`config.mk`:
```
export PLATFORM = ihp-sg13g2
export DESIGN_NAME = ibuf_wr_packer
export DESIGN_NICKNAME = d
export VERILOG_FILES = /design/src/rtl/ibuf_wr_packer.sv
export SDC_FILE = /design/constraint.sdc
export NUM_CORES = 1
export LEC_CHECK = 0
export BUFFER_PORTS_ARGS = -buffer_cell sg13g2_buf_2
export CAP_MARGIN = 10
export CORE_ASPECT_RATIO = 2
export CORE_MARGIN = 18
export CORE_UTILIZATION = 55
export CTS_BUF_LIST = sg13g2_buf_2 sg13g2_buf_4 sg13g2_buf_8
export DETAILED_ROUTE_END_ITERATION = 10
export GPL_ROUTABILITY_DRIVEN = 0
export PLACE_DENSITY_LB_ADDON = 0.12
export SYNTH_ARGS = -nofsm -noshare
export SYNTH_HDL_FRONTEND = slang
export SYNTH_SLANG_ARGS = --single-unit
export TNS_END_PERCENT = 1
```
`constraint.sdc`:
```
create_clock -name clk -period 3.45 [get_ports clk]
set_input_delay 0.1725 -clock clk [delete_from_list [all_inputs] [get_ports clk]]
set_output_delay 0.1725 -clock clk [all_outputs]
set_load 0.05 [all_outputs]
```
`src/rtl/ibuf_wr_packer.sv`:
```
// Packs a 64-bit activation stream into 256-bit ibuf words and writes them to consecutive
// ibuf addresses; one transfer per cfg_start, finishing with a one-cycle done pulse.
module ibuf_wr_packer #(
  parameter int unsigned DATA_W = 64,
  parameter int unsigned MEM_W  = 256,
  parameter int unsigned ADDR_W = 14
) (
  input  logic              clk,
  input  logic              reset,
  input  logic              cfg_start,
  input  logic [ADDR_W-1:0] cfg_base_addr,
  input  logic [ADDR_W:0]   cfg_num_words,
  input  logic              s_valid,
  input  logic [DATA_W-1:0] s_data,
  input  logic              s_last,
  output logic              s_ready,
  output logic              mem_write_req,
  output logic [ADDR_W-1:0] mem_write_addr,
  output logic [MEM_W-1:0]  mem_write_data,
  output logic              busy,
  output logic              done,
  output logic              err_short
);

  localparam int unsigned BEATS  = MEM_W / DATA_W;
  localparam int unsigned BEAT_W = (BEATS > 1) ? $clog2(BEATS) : 1;

  typedef enum logic [1:0] {StIdle, StRun, StFlush, StDone} state_e;

  state_e              state_q;
  logic [ADDR_W-1:0]   base_q;
  logic [ADDR_W:0]     num_q;
  logic [ADDR_W:0]     word_idx_q;
  logic [BEAT_W-1:0]   beat_q;
  logic [MEM_W-1:0]    pack_q;
  logic                last_q;
  logic                err_q;
  logic                req_q;
  logic [ADDR_W-1:0]   addr_q;
  logic [MEM_W-1:0]    data_q;
  logic                done_q;

  logic                accept;
  logic                word_full;
  logic                final_word;
  logic [MEM_W-1:0]    pack_next;
  logic [ADDR_W-1:0]   wr_addr;

  // No new beats once the producer has signalled s_last or every word is already issued.
  assign s_ready    = (state_q == StRun) && !last_q && (word_idx_q < num_q);
  assign accept     = s_valid && s_ready;
  assign word_full  = (beat_q == BEAT_W'(BEATS - 1));
  assign final_word = ((word_idx_q + (ADDR_W + 1)'(1)) == num_q);
  assign wr_addr    = base_q + word_idx_q[ADDR_W-1:0];

  always_comb begin
    pack_next = pack_q;
    pack_next[int'(beat_q) * DATA_W +: DATA_W] = s_data;
  end

  always_ff @(posedge clk or negedge reset) begin
    if (!reset) begin
      state_q    <= StIdle;
      base_q     <= '0;
      num_q      <= '0;
      word_idx_q <= '0;
      beat_q     <= '0;
      pack_q     <= '0;
      last_q     <= 1'b0;
      err_q      <= 1'b0;
      req_q      <= 1'b0;
      addr_q     <= '0;
      data_q     <= '0;
      done_q     <= 1'b0;
    end else begin
      req_q  <= 1'b0;
      done_q <= 1'b0;
      unique case (state_q)
        StIdle: begin
          if (cfg_start) begin
            base_q     <= cfg_base_addr;
            num_q      <= cfg_num_words;
            word_idx_q <= '0;
            beat_q     <= '0;
            pack_q     <= '0;
            last_q     <= 1'b0;
            err_q      <= 1'b0;
            if (cfg_num_words == '0) begin
              state_q <= StDone;
              done_q  <= 1'b1;
            end else begin
              state_q <= StRun;
            end
          end
        end
        StRun: begin
          if (accept) begin
            if (s_last) begin
              last_q <= 1'b1;
              if (!(word_full && final_word)) begin
                err_q <= 1'b1;
              end
            end
            if (word_full) begin
              req_q      <= 1'b1;
              addr_q     <= wr_addr;
              data_q     <= pack_next;
              word_idx_q <= word_idx_q + (ADDR_W + 1)'(1);
              beat_q     <= '0;
              pack_q     <= '0;
            end else begin
              pack_q <= pack_next;
              beat_q <= beat_q + BEAT_W'(1);
              if (s_last) begin
                state_q <= StFlush;
              end
            end
          end else if (last_q || (word_idx_q == num_q)) begin
            state_q <= StDone;
            done_q  <= 1'b1;
          end
        end
        StFlush: begin
          // Partial word: lanes never written are still zero from the last clear.
          req_q      <= 1'b1;
          addr_q     <= wr_addr;
          data_q     <= pack_q;
          word_idx_q <= word_idx_q + (ADDR_W + 1)'(1);
          beat_q     <= '0;
          pack_q     <= '0;
          state_q    <= StDone;
          done_q     <= 1'b1;
        end
        StDone: begin
          state_q <= StIdle;
        end
        default: begin
          state_q <= StIdle;
        end
      endcase
    end
  end

  assign mem_write_req  = req_q;
  assign mem_write_addr = addr_q;
  assign mem_write_data = data_q;
  assign busy           = (state_q == StRun) || (state_q == StFlush);
  assign done           = done_q;
  assign err_short      = err_q;

endmodule

```
Word-level counts from Yosys, hierarchy flattened
Cells that the tools add are included.
- register bits after elaboration: 578
- input bits: 98
- word-level logic and storage cells: 94
- output and inout port bits: 275
- magnitude comparators: 1
- reductions and logical operators: 19
- equality and inequality tests: 14
- add/sub/neg operators: 4
- shift-type cells: 2
- muxes and demuxes: 42
- operators by type and width (cell ; number):
    2-to-1 mux 256 bit ; 5
    one-hot mux 256 bit (3 select lines) ; 1
    one-hot mux 256 bit (2 select lines) ; 1
    bitwise mux 256 bit ; 1
    variable shift 64 x 34 -> 256 bit, first input constant ; 1
    variable part select 64 x 34 -> 256 bit ; 1
    2-to-1 mux 15 bit ; 3
    one-hot mux 15 bit (3 select lines) ; 1
    negation 8 -> 34 bit ; 1
    == test 15 bit ; 2
    2-to-1 mux 14 bit ; 2
    one-hot mux 14 bit (2 select lines) ; 1
    2-to-1 mux 2 bit ; 9
    adder 15 x 1 -> 15 bit, second input constant ; 1
    logical NOT 15 bit ; 1
    < comparator 15 bit ; 1
    adder 14 bit ; 1
    2-to-1 mux 1 bit ; 12
    AND reduction 4 bit ; 3
    != test 2 bit, second input constant ; 5
    one-hot mux 2 bit (4 select lines) ; 1
    == test 2 bit, second input constant ; 3
    != test 3 bit, second input constant ; 2
    one-hot mux 1 bit (2 select lines) ; 3
    14 further kinds ; 20

Logic depth before layout (Yosys ltp)
- depth after elaboration: 7
- depth in mapped cells: 16
- depth with buffers taken out: 11

Worst setup path before layout
OpenSTA, ideal clock, no wires.
- kind: reg-to-reg
- from: reg word_idx_q[10]
- to: reg addr_q[0] (netlist: mem_write_addr[0])
- path slack: 1.667 ns
- period minus slack after synthesis: 1.783 ns
- stages on the path, launching flop included: 16
- arrival: 1.662 ns
- data required time: 3.328 ns
- library setup time: 0.122 ns
- path buffers: 6
- cells stage by stage: dfrbpq_1 -> buf_8 -> xor2_1 -> nand3b_1 -> nor4_2 -> nand3_1 -> o21ai_1 -> a21o_1 -> buf_8 -> inv_2 -> a21oi_2 -> buf_8 -> buf_8 -> buf_8 -> buf_8 -> o21ai_1
- word-level cells in the longest chain between the ends: 5
- RTL lines (item ; RTL line ; source):
    start, declared ; 33 ; logic [ADDR_W:0] word_idx_q;
    start signal, assigned ; 108 ; word_idx_q <= word_idx_q + (ADDR_W + 1)'(1);
    start signal, assigned ; 128 ; word_idx_q <= word_idx_q + (ADDR_W + 1)'(1);
    < comparator 15 bit ; 50 ; assign s_ready = (state_q == StRun) && !last_q && (word_idx_q < num_q);
    logical AND 1 bit ; 50 ;
    named net s_ready ; 16 ; output logic s_ready,
    logical AND 1 bit ; 51 ; assign accept = s_valid && s_ready;
    != test 2 bit (no source line) ; -- ;
    AND reduction 3 bit (no source line) ; -- ;
    end signal, assigned ; 106 ; addr_q <= wr_addr;
    end signal, assigned ; 126 ; addr_q <= wr_addr;
    end, declared ; 39 ; logic [ADDR_W-1:0] addr_q;
The timed path passes the listed nets, and every way through them passes these cells.
A chain may end at the register's enable or synchronous reset.

Worst setup path after layout
- from: reg num_q[4]
- to: reg pack_q[143]
- word-level cells in the longest chain between the ends: 5
- RTL lines (item ; RTL line ; source):
    start, declared ; 32 ; logic [ADDR_W:0] num_q;
    start signal, assigned ; 82 ; num_q <= cfg_num_words;
    < comparator 15 bit ; 50 ;
    logical AND 1 bit ; 50 ;
    logical AND 1 bit ; 51 ;
    != test 2 bit (no source line) ; -- ;
    AND reduction 3 bit (no source line) ; -- ;
    end signal, assigned ; 112 ; pack_q <= pack_next;
    end, declared ; 35 ; logic [MEM_W-1:0] pack_q;
No other way between the ends.

==> results.py <==
metrics = {
    "outcome": {
        "outcome": "finished, violations left",
        "violations": "max-fanout violations",
    },
    "synth": {
        "synth_area_sq_um": 50100,
        "yosys_warnings": 1,
        "synth_cell_types": 36,
        "syn_area_per_cell_sq_um": 17.6,
        "synthCells": 2845,
        "ys_ff_latch": 578,
        "seq_area_frac_synth": 0.565,
        "postSynthNetCount": 2943,
        "synth-main-ff-cell": "dfrbpq_1",
    },
    "timing": {
        "clock_skew_ns": 0.0146,
        "holdWs_ns": 0.0544,
        "max_slew_margin": 0.679,
        "finalHoldViolations": 0,
        "tightest_slew_ns": 0.806,
        "finalCriticalPeriod_ns": 2.61,
        "final_max_slew_viol_count": 0,
        "fmax_mhz": 383,
        "finalSetupTns_ns": 0,
        "grt_setup_unrepaired": "false",
        "setup_viol": 0,
        "drv_fanout": 1,
        "period_share": 0.757,
    },
    "floorplan": {
        "design.die.area_sq_um": 115000,
        "start_util": 0.555,
        "core_area_sq_um": 90200,
        "die_x_microns": 249,
        "die_h_microns": 463,
        "nWellTaps": 0,
        "num_io_pins": 373,
        "rows": 112,
    },
    "setup_path": {
        "cp_data_arrival_time_ns": 2.83,
        "crit_slowest_cell": "nand3_1",
        "criticalPathCategory": "reg -> reg",
        "path_buf_inv": 3,
        "crit_chain": "nand2b_1, nand3_1, nand2b_1, a21oi_1, o21ai_1, a21o_1, o21ai_1, nand3_1, buf_1, buf_1, buf_1, o21ai_1",
        "reg2reg_slack_ns": 0.84,
        "crit_path_start_kind": "flop",
        "cp_max_fo": 8,
        "critPathMaxStageDelay_ns": 0.55,
        "cp-end-kind": "flop",
        "r2r-end": "pack_q[143]",
        "r2r-start": "num_q[4]",
        "critPathTopFamily": "simple AND/OR/NAND/NOR gates",
        "cp.required_ns": 3.67,
        "r2r_cells": 12,
    },
    "final_layout": {
        "final_area_sq_um": 54700,
        "n_antenna_cell": 0,
        "final_cell_mix": "dfrbpq_1, nand2_1, o21ai_1, buf_2, buf_1",
        "fin_nets": 3505,
        "final_common_cell": "dfrbpq_1",
        "drive_above_1_share": 0.148,
        "fin_cells": 3413,
        "num-fill-cells": 4708,
        "syn2layout_area_growth_pct": 9.11,
    },
    "global_routing": {
        "grt_pass1_vias": 21840,
        "gr-total-overflow": 0,
        "groute.usage.overall": 0.125,
        "grt_antenna_before_repair": 0,
        "grt_max_degree": 17,
        "grt_pass1_wl_mm": 167,
    },
    "clocking": {
        "clkTransAtPathRegs_ns": 0.03,
        "h-tree-depth": 4,
        "clock_sink_count": 578,
        "cts_tree": "built",
        "clk_latency_ns": 0.37,
        "cts_buffers": 90,
        "cts_resized": 0,
        "postCtsSetupBuffers": 0,
        "cts_root_buf": "buf_8",
        "ctsHoldBuffers": 31,
        "clockBufferDepth": 3,
    },
    "detailed_routing": {
        "post_drt_via_cell_ratio": 6.48,
        "route.detailed.drc": 0,
        "routed_wl_mm": 112,
        "dr.pass1.iters": 5,
        "drtAntennaViolNets": 0,
        "wl_per_cell_microns": 32.8,
        "drt-initial-drc-count": 1404,
        "num_vias": 22133,
    },
    "power_and_ir_drop": {
        "p_leak_nw": 2540,
        "ir_worst_vdd_uv": 8050,
        "power.density_nw_per_um2": 443,
    },
    "flow_run": {
        "cap_violations": 0,
    },
    "place": {
        "dpl-instance-area_sq_um": 51800,
        "dp_hpwl_mm": 89.6,
        "port_buffers": 372,
        "placedCellCount": 3284,
    },
    "hold_path": {
        "hold_path_class": "in -> async",
    },
}
metal layers:
layer	GRT usage	vias to the layer above	wire [microns]
Metal5	0	-	4
Metal4	0.00180	2	3910
Metal1	-	10988	-
Metal3	0.178	587	45400
Metal2	0.334	10556	62500
power by group:
group | switching, W | total [W] | internal (W)
Clock | 0.00171 | 0.00378 | 0.00207
Combinational | 0.00564 | 0.00790 | 0.00226
Sequential | 0.000819 | 0.0125 | 0.0117
logic make-up (layout without fill, tap and decap cells):
family,count (synthesis),count (layout),share of synthesized area
flip-flops,578,578,0.565
XOR/XNOR,37,37,0.0107
AO/OA/AOI/OAI,817,817,0.150
multiplexers,33,33,0.0120
buffers and inverters,332,900,0.0906
AND/OR/NAND/NOR,1048,1048,0.171
synth_stat cells (all sizes together) (11+ instances only):
cell type    n  share of area
nand2      566          0.083
a21oi      281          0.051
a21o        12         0.0030
nor2b      142          0.026
nor2        43         0.0062
nand3       21         0.0038
nand2b      18         0.0033
nor4        11         0.0033
mux2        33          0.012
and2       206          0.037
inv         24         0.0027
dfrbpq     578           0.57
xor2        11         0.0032
buf        308          0.088
a22oi       11         0.0024
nor3        15         0.0030
xnor2       26         0.0075
o21ai      508          0.092
how the worst max path moves through the flow:
stage	start	endpoint	slack [ns]	depth (start not counted)
after floorplan	word_idx_q[10]	mem_write_addr[0]	1.67	15
after CTS	num_q[4]	pack_q[146]	0.81	12
final	num_q[4]	pack_q[143]	0.84	12
after global placement	num_q[4]	pack_q[137]	0.87	12
after detailed placement	num_q[4]	pack_q[146]	0.85	12
after global routing	num_q[4]	pack_q[146]	0.59	12
through the flow:
step	setup WS [ns]	utilization	total power, W
finish	0.837	0.606	0.0242
global route	0.592	0.606	0.0253
CTS	0.809	0.606	0.0243
detailed placement	0.846	0.575	0.0205
global placement	0.874	0.575	0.0203
floorplan	1.67	-	0.0187
final cells by class:
type | instances | area, sq um | area share
clock inverter | 1 | 18.1 | 0.000332
clock buffer | 97 | 2290 | 0.0419
timing repair buffer | 778 | 6660 | 0.122
inverter | 24 | 134 | 0.00246
sequential | 578 | 28300 | 0.518
multi-input combinational | 1935 | 17200 | 0.315
worst register-to-register path, stage delays in order (launching register included):
cell and delay (ns):
dfrbpq_1 0.25, nand2b_1 0.13, nand3_1 0.11, nand2b_1 0.14, a21oi_1 0.13, o21ai_1 0.09, a21o_1 0.15, o21ai_1 0.23
nand3_1 0.55, buf_1 0.27, buf_1 0.14, buf_1 0.15, o21ai_1 0.13
flip-flops by register name (all words and copies together), names as in the netlist:
name and cells:
pack_q 256, mem_write_addr 14, state_q 2, mem_write_data 256, last_q 1, base_q 14, done 1, word_idx_q 15
mem_write_req 1, num_q 15, beat_q 2, err_short 1
Note: power is estimated with default switching activity, not from simulation.
